<file path="src/rtl/acc_bank_if.sv">
// Sample/read bus for the acc_bank multi-channel accumulator.
// Channel index width is derived from NCH (minimum 1 bit).
interface acc_bank_if #(
    parameter int unsigned DW  = 8,
    parameter int unsigned AW  = 16,
    parameter int unsigned NCH = 4
);
    localparam int unsigned CW = (NCH > 1) ? $clog2(NCH) : 1;

    logic          in_valid;
    logic [CW-1:0] in_ch;
    logic [DW-1:0] in_d;
    logic          clr_all;
    logic          rd_req;
    logic [CW-1:0] rd_ch;
    logic          rd_clr;
    logic          rd_valid;
    logic [AW-1:0] rd_data;
    logic          ovf;

    modport master (
        output in_valid, in_ch, in_d, clr_all, rd_req, rd_ch, rd_clr,
        input  rd_valid, rd_data, ovf
    );

    modport slave (
        input  in_valid, in_ch, in_d, clr_all, rd_req, rd_ch, rd_clr,
        output rd_valid, rd_data, ovf
    );
endinterface

</file>
<file path="src/rtl/acc_bank.sv">
// NCH-channel signed accumulator bank with wrap/saturate, clear-on-read and global clear.
// Optional per-channel sticky overflow flags: define ACC_BANK_OVF_STICKY_EN.
module acc_bank #(
    parameter int unsigned DW  = 8,
    parameter int unsigned AW  = 16,
    parameter int unsigned NCH = 4,
    parameter int unsigned SAT = 0
) (
    input  logic           clk,
    input  logic           rst_n,
    acc_bank_if.slave      bus
`ifdef ACC_BANK_OVF_STICKY_EN
    ,
    output logic [NCH-1:0] ovf_sticky
`endif
);
    localparam int unsigned CW = (NCH > 1) ? $clog2(NCH) : 1;
    localparam logic [AW-1:0] ACC_MAX = {1'b0, {(AW-1){1'b1}}};
    localparam logic [AW-1:0] ACC_MIN = {1'b1, {(AW-1){1'b0}}};

    logic [AW-1:0] acc_q [NCH];
    logic [AW-1:0] acc_d [NCH];
    logic [AW-1:0] cur_acc;
    logic [AW-1:0] rd_sel;
    logic [AW-1:0] base;
    logic [AW-1:0] res;
    logic [AW:0]   sum;
    logic          samp_ok;
    logic          rdclr_hit;
    logic          ovf_raw;
    logic          ovf_d;

    // Channel select; out-of-range indices match nothing, so samples drop and reads return 0.
    always_comb begin
        cur_acc = '0;
        rd_sel  = '0;
        samp_ok = 1'b0;
        for (int c = 0; c < NCH; c++) begin
            if (bus.in_ch == CW'(c)) begin
                cur_acc = acc_q[c];
                samp_ok = bus.in_valid;
            end
            if (bus.rd_ch == CW'(c)) begin
                rd_sel = acc_q[c];
            end
        end
    end

    // Clear-on-read colliding with a sample restarts the channel from the sample itself.
    always_comb begin
        rdclr_hit = bus.rd_req & bus.rd_clr & (bus.rd_ch == bus.in_ch);
        base      = rdclr_hit ? '0 : cur_acc;
        sum       = {base[AW-1], base} + {{(AW+1-DW){bus.in_d[DW-1]}}, bus.in_d};
        ovf_raw   = sum[AW] ^ sum[AW-1];
        res       = sum[AW-1:0];
        if ((SAT != 0) && ovf_raw) begin
            res = sum[AW] ? ACC_MIN : ACC_MAX;
        end
        ovf_d = samp_ok & ovf_raw & ~bus.clr_all;
    end

    // Per-channel priority: clr_all > sample (incl. collision) > clear-on-read > hold.
    always_comb begin
        for (int c = 0; c < NCH; c++) begin
            acc_d[c] = acc_q[c];
            if (bus.clr_all) begin
                acc_d[c] = '0;
            end else if (samp_ok && (bus.in_ch == CW'(c))) begin
                acc_d[c] = res;
            end else if (bus.rd_req && bus.rd_clr && (bus.rd_ch == CW'(c))) begin
                acc_d[c] = '0;
            end
        end
    end

    always_ff @(posedge clk or negedge rst_n) begin
        if (!rst_n) begin
            for (int c = 0; c < NCH; c++) begin
                acc_q[c] <= '0;
            end
            bus.rd_valid <= 1'b0;
            bus.rd_data  <= '0;
            bus.ovf      <= 1'b0;
        end else begin
            for (int c = 0; c < NCH; c++) begin
                acc_q[c] <= acc_d[c];
            end
            bus.rd_valid <= bus.rd_req;
            if (bus.rd_req) begin
                bus.rd_data <= rd_sel;
            end
            bus.ovf <= ovf_d;
        end
    end

`ifdef ACC_BANK_OVF_STICKY_EN
    logic [NCH-1:0] sticky_d;

    // clr_all beats a same-cycle set; a set beats clear-on-read.
    always_comb begin
        sticky_d = ovf_sticky;
        for (int c = 0; c < NCH; c++) begin
            if (bus.clr_all) begin
                sticky_d[c] = 1'b0;
            end else if (ovf_d && (bus.in_ch == CW'(c))) begin
                sticky_d[c] = 1'b1;
            end else if (bus.rd_req && bus.rd_clr && (bus.rd_ch == CW'(c))) begin
                sticky_d[c] = 1'b0;
            end
        end
    end

    always_ff @(posedge clk or negedge rst_n) begin
        if (!rst_n) begin
            ovf_sticky <= '0;
        end else begin
            ovf_sticky <= sticky_d;
        end
    end
`endif
endmodule

</file>
<file path="src/flat_wrapper.sv">
// flat-port wrapper written by rule: the top's interface ports become plain ports
module acc_bank_flat 
#(
    parameter int unsigned DW  = 8,
    parameter int unsigned AW  = 16,
    parameter int unsigned NCH = 4,
    parameter int unsigned SAT = 0
)
  (clk, rst_n, bus_in_valid, bus_in_ch, bus_in_d, bus_clr_all, bus_rd_req, bus_rd_ch, bus_rd_clr, bus_rd_valid, bus_rd_data, bus_ovf);
  acc_bank_if #(.DW(DW), .AW(AW), .NCH(NCH)) bus_i ();
  input  logic clk;
  input  logic rst_n;
  input wire logic [$bits(bus_i.in_valid)-1:0] bus_in_valid;
  input wire logic [$bits(bus_i.in_ch)-1:0] bus_in_ch;
  input wire logic [$bits(bus_i.in_d)-1:0] bus_in_d;
  input wire logic [$bits(bus_i.clr_all)-1:0] bus_clr_all;
  input wire logic [$bits(bus_i.rd_req)-1:0] bus_rd_req;
  input wire logic [$bits(bus_i.rd_ch)-1:0] bus_rd_ch;
  input wire logic [$bits(bus_i.rd_clr)-1:0] bus_rd_clr;
  output wire logic [$bits(bus_i.rd_valid)-1:0] bus_rd_valid;
  output wire logic [$bits(bus_i.rd_data)-1:0] bus_rd_data;
  output wire logic [$bits(bus_i.ovf)-1:0] bus_ovf;
  assign bus_i.in_valid = bus_in_valid;
  assign bus_i.in_ch = bus_in_ch;
  assign bus_i.in_d = bus_in_d;
  assign bus_i.clr_all = bus_clr_all;
  assign bus_i.rd_req = bus_rd_req;
  assign bus_i.rd_ch = bus_rd_ch;
  assign bus_i.rd_clr = bus_rd_clr;
  assign bus_rd_valid = bus_i.rd_valid;
  assign bus_rd_data = bus_i.rd_data;
  assign bus_ovf = bus_i.ovf;
  acc_bank #(.DW(DW), .AW(AW), .NCH(NCH), .SAT(SAT)) u_core (.clk(clk), .rst_n(rst_n), .bus(bus_i));
endmodule
</file>
<file path="config.mk">
export PLATFORM = asap7
export DESIGN_NAME = acc_bank_flat
export DESIGN_NICKNAME = d
export VERILOG_FILES = /design/src/rtl/acc_bank_if.sv /design/src/rtl/acc_bank.sv /design/src/flat_wrapper.sv
export SDC_FILE = /design/constraint.sdc
export NUM_CORES = 1
export LEC_CHECK = 0
export BUFFER_PORTS_ARGS = -buffer_cell BUFx4_ASAP7_75t_R
export CORE_UTILIZATION = 45
export CORNER = BC
export CTS_CLUSTER_DIAMETER = 25
export DETAILED_ROUTE_END_ITERATION = 10
export PLACE_DENSITY = 0.66
export SLEW_MARGIN = 20
export SYNTH_ARGS = -nofsm -noshare
export SYNTH_HDL_FRONTEND = slang
export SYNTH_SLANG_ARGS = --single-unit
</file>
<file path="constraint.sdc">
# times in ps, capacitances in fF
create_clock -name clk -period 500 [get_ports clk]
set_clock_uncertainty 5 [all_clocks]
set_input_delay 125 -clock clk [delete_from_list [all_inputs] [get_ports clk]]
set_output_delay 125 -clock clk [all_outputs]
set_load 5 [all_outputs]
</file>
==> parameters.txt, run 1 <==
Parameter                              Value

Run status
  Run status ... finished clean

Yosys
  Avg Synthesized Cell Area ... around 0.14 µm²
  Synth cell count leaders ... 82 x DFFASRHQNx1_ASAP7_75t_R, 79 x INVx1_ASAP7_75t_R, 64 x NAND2x1_ASAP7_75t_R
  Synth cell types ... 38
  Ys Warns ... 1
  Portion of the post-synthesis area used by sequential elements ... 0.3678
  Post-Syn Area ... 84.52 µm²
  Post-synthesis register bit count ... 82
  Synth Flop Type ... DFFASRHQNx1_ASAP7_75t_R
  Cell count after synthesis ... 626
  Most area-consuming cells after synthesis ... DFFASRHQNx1_ASAP7_75t_R 37%, OAI22x1_ASAP7_75t_R 9.7%, OA211x2_ASAP7_75t_R 8.0%
  Top cell type by total area after synthesis ... DFFASRHQNx1_ASAP7_75t_R
  Post-synth ARST share ... 1.000
  Most numerous cell in the Yosys netlist ... DFFASRHQNx1_ASAP7_75t_R
  Area share of the largest cell type after synthesis ... 0.3678

Clock tree
  Clock buffer depth ... 2
  CTS tree ... built
  Number of sinks handled by clock tree synthesis ... 82
  Root Buffer Master ... BUFx4_ASAP7_75t_R
  Clock latency reported for the late side of the worst-skew pair ... slightly below 50 ps
  CTS Buf Count ... 9
  H-tree lvl count ... 3
  Hold Buf Count CTS ... 0
  Clock-pin slew of the registers on the worst-case setup and hold paths ... 18 ps
  Number of cells upsized or downsized after cts ... 0
  Buffer count from post-CTS setup fixing ... 0

Layout
  Final Net Count ... 740
  Core occupancy in the finished layout ... 0.5101
  Final design instance area without fill ... 94.08 µm²
  Number of filler cells placed in the layout ... 975
  Growth of design area from synthesis to finish ... 11.32%
  Non-filler instance count after layout ... 826
  Fraction of layout cells with a size suffix above 1 ... 0.3113
  Ant. Diodes ... 0

Job
  Max-cap viol count ... 0

Detailed routing
  Aggregate routed wire length ... 2036 µm
  DRC ... 0
  Avg WL per Cell ... 2.465 µm
  Number of routed nets with antenna violations ... 0
  Vias post-DR ... 6542
  1st-pass router iterations ... 4
  DR vias/cell ... 7.920
  Drt first-iter violations ... 170

Floorplan
  I/O pin cnt ... 36
  Core footprint ... between 150 and 200 µm²
  Initial Util ... 0.4583
  X dimension of the die ... ~16 µm
  Area enclosed by the die boundary ... around 250 µm²
  Die outline height ... 15.70 µm
  Number of cell rows ... 50

Timing
  Rel. slew slack ... 0.4363
  Setup violations, final ... 0
  Minimum clock period after layout ... 421.5 ps
  Total negative setup slack ... 0 ps
  Final clock period utilization by the worst path ... 0.8429
  Transition time at the pin with the least slew margin ... 180.4 ps
  Highest clock rate ... 2.373 GHz
  Final hold violations ... 0
  Max Slew Vio Count ... 0
  Setup repair after global routing missed its margin ... false

Power and ir drop
  Worst vdd rail ir drop ... 1.702 mV
  Power per cell area ... 6331 nW/µm²
  Post-layout total power ... 595.7 µW
  Leakage dissipation ... roughly 0.048 µW

Worst setup path
  Type of origin of the critical path ... primary input
  Arrival @ worst endpoint ... 450 ps
  Critical path endpoint category ... flip-flop
  CP max FO ... 10
  Start-to-end type of the worst setup path ... in -> reg
  CP Data Required Time ... 528 ps

Place
  Cell area after placement ... a little over 90 µm²
  Routability cong. ... 0.5618
  Half-perimeter wire length of the detailed placement result ... 1363 µm
  Port buffer count ... 35
  Count of placed standard cells including taps ... just over 800

Global route
  First-pass GRT wire length ... 3118 µm
  Maximum number of pins on one net before global-route repair ... 83
  Vias in the first global route ... 5792
  Total routing resource utilization after global routing ... 0.1012
  GR Overflow Total ... 0

Hold path
  Worst hold path class ... reg -> reg
-- state kept, by name, indices dropped and copies added, names as in the netlist --
name / count
u_core.bus.rd_valid: 1
u_core.bus.ovf: 1
u_core.acc_q: 64
u_core.bus.rd_data: 16
-- cells by family after synthesis --
kind of cell	after synthesis	share of synthesized area
AO/OA/AOI/OAI	229	0.3248
AND/OR/NAND/NOR	155	0.1630
buffers and inverters	129	0.08694
flip-flops	82	0.3678
XOR/XNOR	27	0.05141
adder cells (fa/ha/maj)	3	0.005520
other	1	0.0005175
-- layout by cell type, fill, tap and decap left out, drive strengths merged, types with 2 or more instances in the layout --
cell / count
OR4: 3
NOR2: 14
AOI21: 5
AOI211: 2
AO32: 17
BUF: 66
TIEHI: 82
OR3: 27
XOR2: 5
NAND2: 64
INV: 82
AND2: 24
OAI22: 56
MAJ: 2
DFFASRHQN: 82
OA211: 58
AO22: 3
OAI21: 7
OR2: 8
OA21: 34
XNOR2: 22
AO221: 7
AND4: 4
AO21: 36
AND3: 9
-- final cells by class --
class	instances	area [µm²]	area share
flip-flops and latches	82	31.08	0.3304
repair buffers	53	5.263	0.05594
inverters	79	3.455	0.03673
tie cells	82	3.587	0.03812
clock buffers	13	1.473	0.01565
multi-input cells	414	46.04	0.4894
clock inverters	3	0.2624	0.002789
well taps	100	2.916	0.03099
-- path summary, 6_finish.rpt --
path | to | depth (start not counted) | slack (ps) | startpoint
min in group asynchronous | u_core.acc_q[56] | 1 | 90 | rst_n
worst min register to register | u_core.acc_q[6] | 1 | 33 | u_core.acc_q[6]
max in group asynchronous | u_core.acc_q[33] | 1 | 351 | rst_n
worst max-delay path | u_core.acc_q[62] | 14 | 79 | bus_in_ch[0]
worst min-delay path | u_core.acc_q[6] | 1 | 33 | u_core.acc_q[6]
worst max register to register | u_core.acc_q[62] | 13 | 143 | u_core.acc_q[0]
-- worst max-delay path: stages --
cell,delay [ps]
BUFx4_ASAP7_75t_R,23
XOR2x1_ASAP7_75t_R,20
OR4x1_ASAP7_75t_R,34
OA21x2_ASAP7_75t_R,20
NAND2x1_ASAP7_75t_R,12
FAx1_ASAP7_75t_R,29
OA21x2_ASAP7_75t_R,22
OA211x2_ASAP7_75t_R,23
OA33x2_ASAP7_75t_R,30
OA31x2_ASAP7_75t_R,20
AO21x2_ASAP7_75t_R,22
AO32x1_ASAP7_75t_R,25
XNOR2x2_ASAP7_75t_R,26
OAI22x1_ASAP7_75t_R,14
-- metal layers --
layer / share of wire / wire length, µm / global-route usage / vias to the layer above
M7: 0 / 0 / 0 / -
M6: 0 / 0 / 0 / 0
M5: 0.015 / 31 / 0.01833 / 0
M4: 0.12 / 245 / 0.02293 / 39
M3: 0.50 / 1017 / 0.2065 / 477
M2: 0.36 / 742 / 0.2431 / 3710
M1: - / - / - / 2316
-- through the flow --
step | worst slack (ps) | hold WS [ps]
final | 78.54 | 33.41
after global routing | 74.95 | 34.88
after CTS | 81.96 | 33.60
after detailed placement | 29.95 | 33.59
after global placement | 36.48 | 33.46
after floorplan | 3.819 | 32.40
-- where the power goes --
| group | internal (µW) | leakage (µW) | total [µW] | switching (µW) |
|---|---|---|---|---|
| sequential | 180 | 0.00862 | 194 | 13.5 |
| clock | 74.1 | 0.00135 | 163 | 88.8 |
| combinational | 105 | 0.0381 | 239 | 134 |
Power figures use the tool's default switching activity.
==> run 2, diff against run 1 <==
--- a/config.mk
+++ b/config.mk
@@ -5,12 +5,12 @@
 export SDC_FILE = /design/constraint.sdc
 export NUM_CORES = 1
 export LEC_CHECK = 0
+export ABC_AREA = 1
 export BUFFER_PORTS_ARGS = -buffer_cell BUFx4_ASAP7_75t_R
 export CORE_UTILIZATION = 45
 export CORNER = BC
 export CTS_CLUSTER_DIAMETER = 25
 export DETAILED_ROUTE_END_ITERATION = 10
-export PLACE_DENSITY = 0.66
 export SLEW_MARGIN = 20
 export SYNTH_ARGS = -nofsm -noshare
 export SYNTH_HDL_FRONTEND = slang
==> constraint.sdc (replaced) <==
# times in ps, capacitances in fF
create_clock -name clk -period 388 [get_ports clk]
set_clock_uncertainty 5 [all_clocks]
set_input_delay 97 -clock clk [delete_from_list [all_inputs] [get_ports clk]]
set_output_delay 97 -clock clk [all_outputs]
set_load 5 [all_outputs]
==> parameters.txt, run 2 <==
Parameter                              Value

Run status
  Run status ... finished clean

Yosys
  Portion of the post-synthesis area used by sequential elements ... 0.3196
  Area share of the largest cell type after synthesis ... 0.3196
  Ys Warns ... 1
  Most area-consuming cells after synthesis ... DFFASRHQNx1_ASAP7_75t_R 32%, NAND2x1_ASAP7_75t_R 8.9%, OAI21x1_ASAP7_75t_R 7.9%
  Top cell type by total area after synthesis ... DFFASRHQNx1_ASAP7_75t_R
  Synth cell count leaders ... 130 x INVx1_ASAP7_75t_R, 99 x NAND2x1_ASAP7_75t_R, 82 x DFFASRHQNx1_ASAP7_75t_R
  Most numerous cell in the Yosys netlist ... INVx1_ASAP7_75t_R
  Post-synth ARST share ... 1.000
  Synth Flop Type ... DFFASRHQNx1_ASAP7_75t_R
  Post-synthesis register bit count ... 82
  Avg Synthesized Cell Area ... 0.1302 µm²
  Synth cell types ... 36
  Post-Syn Area ... 97.26 µm²
  Cell count after synthesis ... 747

Worst setup path
  RR Startpoint ... u_core.acc_q[54]
  Depth of the worst register-to-register path ... 14
  Type of origin of the critical path ... primary input
  Critical R2R Capture ... u_core.acc_q[46]
  CP max FO ... 13
  Endpoint of the most critical setup path ... u_core.acc_q[46]
  Setup slack, reg-to-reg ... 103 ps
  Arrival @ worst endpoint ... between 300 and 400 ps
  CP Data Required Time ... 416 ps
  Critical path endpoint category ... flip-flop
  Worst Setup SP ... bus_in_ch[0]
  Start-to-end type of the worst setup path ... in -> reg

Detailed routing
  Number of routed nets with antenna violations ... 0
  Drt first-iter violations ... approximately 180
  DR vias/cell ... ~7.5
  DRC ... 0
  1st-pass router iterations ... 2
  Vias post-DR ... between 7000 and 8000
  Avg WL per Cell ... approximately 2.5 µm
  Aggregate routed wire length ... 2526 µm

Power and ir drop
  Worst vdd rail ir drop ... 2.031 mV
  Power per cell area ... 6755 nW/µm²
  Leakage dissipation ... approximately 0.057 µW

Layout
  Most common cell after layout, fill and taps aside ... INVx1_ASAP7_75t_R
  Top flop regs ... u_core.acc_q: 64 flops, u_core.bus.rd_data: 16 flops
  Leading cell types in the layout, fill and taps excluded ... 130 x INVx1_ASAP7_75t_R, 99 x NAND2x1_ASAP7_75t_R, 82 x DFFASRHQNx1_ASAP7_75t_R, 82 x TIEHIx1_ASAP7_75t_R, 66 x OAI21x1_ASAP7_75t_R
  Number of flip-flops under the largest register name ... 64
  Final Net Count ... roughly 900
  Fraction of layout cells with a size suffix above 1 ... 0.2025
  Growth of design area from synthesis to finish ... 13.49%
  Register with the highest flop count ... u_core.acc_q
  Ant. Diodes ... 0

Global route
  GR Overflow Total ... 0
  Maximum number of pins on one net before global-route repair ... 83
  Total routing resource utilization after global routing ... 0.1108
  First-pass GRT wire length ... 3808 µm
  Vias in the first global route ... 6717

Clock tree
  Clock buffer depth ... 2
  Root Buffer Master ... BUFx4_ASAP7_75t_R
  Number of sinks handled by clock tree synthesis ... 82
  H-tree lvl count ... 3
  Number of cells upsized or downsized after cts ... 0
  CTS Buf Count ... 9
  Buffer count from post-CTS setup fixing ... 0
  Hold Buf Count CTS ... 0
  Clock latency reported for the late side of the worst-skew pair ... 51 ps
  CTS tree ... built
  Clock-pin slew of the registers on the worst-case setup and hold paths ... 22 ps

Floorplan
  I/O pin cnt ... 36
  Initial Util ... 0.4559
  Core footprint ... about 210 µm²
  X dimension of the die ... 16.70 µm
  Number of cell rows ... 54
  Area enclosed by the die boundary ... between 200 and 300 µm²
  Die outline height ... 16.70 µm

Place
  Routability cong. ... 0.5948
  Worst setup slack before clock tree synthesis ... between 10 and 15 ps
  Port buffer count ... 35
  Half-perimeter wire length of the detailed placement result ... about 1900 µm

Job
  Max-cap viol count ... 0

Timing
  Rel. slew slack ... 0.2305
  Setup violations, final ... 0
  Final clock period utilization by the worst path ... 0.8556
  Highest clock rate ... 3.012 GHz
  Max Slew Vio Count ... 0
  Total negative setup slack ... 0 ps
  Transition time at the pin with the least slew margin ... 246.2 ps
  Final hold violations ... 0
  Setup repair after global routing missed its margin ... false
  Minimum clock period after layout ... 332.0 ps
  Final WS setup ... 56.03 ps

Hold path
  Worst hold path class ... reg -> reg
  Number of instances on the worst hold path ... 1
run 2: changes by cell type after synthesis, sizes merged, moves of 16 or more:
cell,before,now
BUF,50,28
OAI22,56,34
OA211,58,0
AOI21,5,30
OR3,27,0
OAI21,7,66
INV,79,135
NAND3,0,17
NAND2,64,112
NOR2,14,69
XNOR2,22,1
AOI22,0,22
XOR2,5,21
run 2: worst min-delay path by stage:
stage	to	start
floorplan	u_core.bus.rd_data[2]	u_core.bus.rd_data[2]
global placement	u_core.acc_q[39]	u_core.acc_q[39]
detailed placement	u_core.acc_q[23]	u_core.acc_q[23]
CTS	u_core.acc_q[53]	u_core.acc_q[53]
global route	u_core.acc_q[23]	u_core.acc_q[23]
finish	u_core.bus.rd_data[2]	u_core.bus.rd_data[2]
run 2: through the flow:
step	hold WS [ps]	cells	power, µW	util	instance area [µm²]
floorplan	32.88	828	472.5	-	100.8
global placement	34.27	981	536.0	0.5084	108.5
detailed placement	34.35	981	537.1	0.5084	108.5
CTS	34.75	997	745.4	0.5174	110.4
global route	35.44	997	768.7	0.5174	110.4
finish	34.66	997	745.6	0.5174	110.4
run 2: power by group:
group | total [µW] | switching (µW) | internal, µW
logic | 299 | 196 | 103
registers | 233 | 11.7 | 221
clock network | 213 | 129 | 84.0
run 2: area by class of cell:
type	instances	area, µm²
clock inverters	6	0.7582
inverters	135	6.022
fillers	1157	103.0
repair buffers	73	7.421
tie cells	82	3.587
multi-input cells	501	57.21
flip-flops and latches	82	31.08
clock buffers	10	1.152
well taps	108	3.149
run 2: logic make-up (layout without fill, tap and decap cells):
| logic type | after synthesis | in the layout | share of synthesized area |
|---|---|---|---|
| other | 1 | 82 | 0.0004497 |
| AO/OA/AOI/OAI | 252 | 252 | 0.3070 |
| buffers and inverters | 163 | 224 | 0.09174 |
| XOR/XNOR | 22 | 22 | 0.03628 |
| AND/OR/NAND/NOR | 226 | 226 | 0.2428 |
| adder cells (fa/ha/maj) | 1 | 1 | 0.002099 |
| flip-flops | 82 | 82 | 0.3196 |
run 2: worst max-delay path, cell delays in order:
cell and delay (ps):
BUFx4_ASAP7_75t_R 23, AND2x2_ASAP7_75t_R 44, BUFx3_ASAP7_75t_R 24, AOI22x1_ASAP7_75t_R 9
NAND2x1_ASAP7_75t_R 18, NAND3x1_ASAP7_75t_R 18, NAND2x2_ASAP7_75t_R 17, NOR2x1_ASAP7_75t_R 11
NAND2x1_ASAP7_75t_R 17, INVx1_ASAP7_75t_R 10, AOI21x1_ASAP7_75t_R 12, INVx1_ASAP7_75t_R 9
OAI21x1_ASAP7_75t_R 13, NAND2x2_ASAP7_75t_R 12, OAI21x1_ASAP7_75t_R 11
run 2: layer usage:
layer / routed length (µm) / vias up / GRT usage
M1: - / 2651 / -
M2: 886 / 4274 / 0.2479
M3: 1358 / 498 / 0.2448
M4: 221 / 52 / 0.01605
M5: 59 / 0 / 0.02574
M6: 0 / 0 / 0
M7: 0 / - / 0
==> run 3, diff against run 2 <==
--- a/config.mk
+++ b/config.mk
@@ -11,6 +11,7 @@
 export CORNER = BC
 export CTS_CLUSTER_DIAMETER = 25
 export DETAILED_ROUTE_END_ITERATION = 10
+export PLACE_DENSITY = 0.76
 export SLEW_MARGIN = 20
 export SYNTH_ARGS = -nofsm -noshare
 export SYNTH_HDL_FRONTEND = slang
==> parameters.txt, run 3 (synthesized netlist as in run 2, its figures left out) <==
Parameter                              Value

Timing
  Setup violations, final ... 0
  Setup repair after global routing missed its margin ... false
  Transition time at the pin with the least slew margin ... 228.8 ps
  Final hold violations ... 0
  Final clock period utilization by the worst path ... 0.8665
  Highest clock rate ... 2.974 GHz
  Total negative setup slack ... 0 ps
  Rel. slew slack ... 0.2851
  Minimum clock period after layout ... 336.2 ps
  Final WS setup ... 51.80 ps
  Max Slew Vio Count ... 0

Power and ir drop
  Leakage dissipation ... between 0.05 and 0.06 µW
  Internal power of the cells ... 418.2 µW
  Power per cell area ... 6692 nW/µm²
  Reg power frac ... 0.320
  Clock network fraction of total power ... 0.281
  Switching power share of the total ... 0.4277
  Net switching power ... 312.5 µW
  Worst vdd rail ir drop ... between 2 and 2.5 mV
  Combinational group share of total power ... 0.400

Detailed routing
  Avg WL per Cell ... 2.311 µm
  DR vias/cell ... between 7 and 8
  Wire length the detailed router placed on M2 ... 767 µm
  DR WL M3 ... about 1200 µm
  Aggregate routed wire length ... between 2000 and 2500 µm
  Number of routed nets with antenna violations ... 0
  1st-pass router iterations ... 4
  M4 Wirelength ... 252 µm
  Drt first-iter violations ... 174
  Vias post-DR ... 7201
  DRC ... 0

Clock tree
  Clock buffer depth ... 2
  Number of sinks handled by clock tree synthesis ... 82
  H-tree lvl count ... 3
  Hold Buf Count CTS ... 0
  CTS tree ... built
  Root Buffer Master ... BUFx4_ASAP7_75t_R
  Number of cells upsized or downsized after cts ... 0
  Clock-pin slew of the registers on the worst-case setup and hold paths ... 18 ps
  Buffer count from post-CTS setup fixing ... 0
  Clock latency reported for the late side of the worst-skew pair ... 50 ps
  CTS Buf Count ... 9

Layout
  Register with the highest flop count ... u_core.acc_q
  Final Net Count ... 895
  Most common cell after layout, fill and taps aside ... INVx1_ASAP7_75t_R
  Leading cell types in the layout, fill and taps excluded ... 130 x INVx1_ASAP7_75t_R, 99 x NAND2x1_ASAP7_75t_R, 82 x DFFASRHQNx1_ASAP7_75t_R, 82 x TIEHIx1_ASAP7_75t_R, 66 x OAI21x1_ASAP7_75t_R
  Number of flip-flops under the largest register name ... 64
  Fraction of layout cells with a size suffix above 1 ... 0.1943
  Growth of design area from synthesis to finish ... 12.26%
  Non-filler instance count after layout ... 988
  Top flop regs ... u_core.acc_q: 64 flops, u_core.bus.rd_data: 16 flops
  Ant. Diodes ... 0

Floorplan
  Number of cell rows ... 54
  Die outline height ... 16.70 µm
  X dimension of the die ... 16.70 µm
  Area enclosed by the die boundary ... 278.9 µm²
  I/O pin cnt ... 36
  Initial Util ... 0.4559
  Core footprint ... 213.4 µm²

Global route
  Maximum number of pins on one net before global-route repair ... 83
  GR Overflow Total ... 0
  Vias in the first global route ... between 6000 and 7000
  First-pass GRT wire length ... 3529 µm
  Total routing resource utilization after global routing ... 0.1008

Place
  Count of placed standard cells including taps ... 973
  Half-perimeter wire length of the detailed placement result ... roughly 1800 µm
  Port buffer count ... 35
  Worst setup slack before clock tree synthesis ... roughly 3.2 ps
  Routability cong. ... 0.6143

Worst setup path
  Slowest cell on the critical path ... XOR2x2_ASAP7_75t_R
  Largest stage delay, worst path ... 32 ps
  Critical path endpoint category ... flip-flop
  Type of origin of the critical path ... primary input
  CP Data Required Time ... 416 ps
  Arrival @ worst endpoint ... 364 ps
  Critical-path cell list ... BUFx4 -> XOR2x2 -> NOR2x2 -> NAND2x2 -> BUFx3 -> NAND3x2 -> NAND2x2 -> NOR2x2 -> AOI21x1 -> OAI21x1 -> AOI21x1 -> XOR2x2 -> OAI21x1
  Start-to-end type of the worst setup path ... in -> reg
  CP max FO ... 12

Run status
  Run status ... finished clean

Job
  Max-cap viol count ... 0

Hold path
  Worst hold path class ... reg -> reg
[run 3: final timing paths]
path,start,end,slack (ps),cells after the start
hold reg to reg,u_core.acc_q[56],u_core.acc_q[56],34,1
setup reg to reg,u_core.acc_q[54],u_core.acc_q[14],110,14
min in group asynchronous,rst_n,u_core.acc_q[34],56,1
hold / removal,u_core.acc_q[56],u_core.acc_q[56],34,1
max in group asynchronous,rst_n,u_core.acc_q[15],253,1
setup / recovery,bus_in_ch[0],u_core.acc_q[31],52,13
[run 3: stage by stage]
step	area, µm²	total power (µW)	hold slack (ps)	util
after global routing	109.2	751.8	35.21	0.5118
after global placement	107.5	528.6	34.06	0.5040
after CTS	109.2	730.2	34.47	0.5118
final	109.2	730.7	34.45	0.5118
after detailed placement	107.5	529.8	34.04	0.5040
after floorplan	100.8	472.5	32.88	-
[run 3: critical path: cells and delay by family]
family                 cells  cell delay (ps)
AND/OR/NAND/NOR            5               83
AO/OA/AOI/OAI              4               61
XOR/XNOR                   2               61
buffers and inverters      2               54
[run 3: layout make-up]
class / instances / area (µm²)
multi-input combinational: 501 / 57.21
timing repair buffer: 65 / 6.488
fill: 1110 / 104.2
tie: 82 / 3.587
tap: 108 / 3.149
clock buffer: 14 / 1.545
clock inverter: 1 / 0.1021
inverter: 135 / 6.022
sequential: 82 / 31.08
[run 3: power groups by stage]
stage          sequential, µW  combinational, µW  clock (µW)
3_5_place_dp              239                290           0
2_1_floorplan             238                235           0
3_3_place_gp              239                289           0
4_1_cts                   234                291         205
6_report                  234                292         205
5_1_grt                   234                303         214
[run 3: per-layer routing]
metal / track usage / share of wire / up-vias
M7: 0 / 0 / -
M6: 0 / 0 / 0
M5: 0.02256 / 0.030 / 0
M4: 0.02359 / 0.11 / 74
M3: 0.2143 / 0.52 / 508
M2: 0.2282 / 0.34 / 3985
M1: - / - / 2634
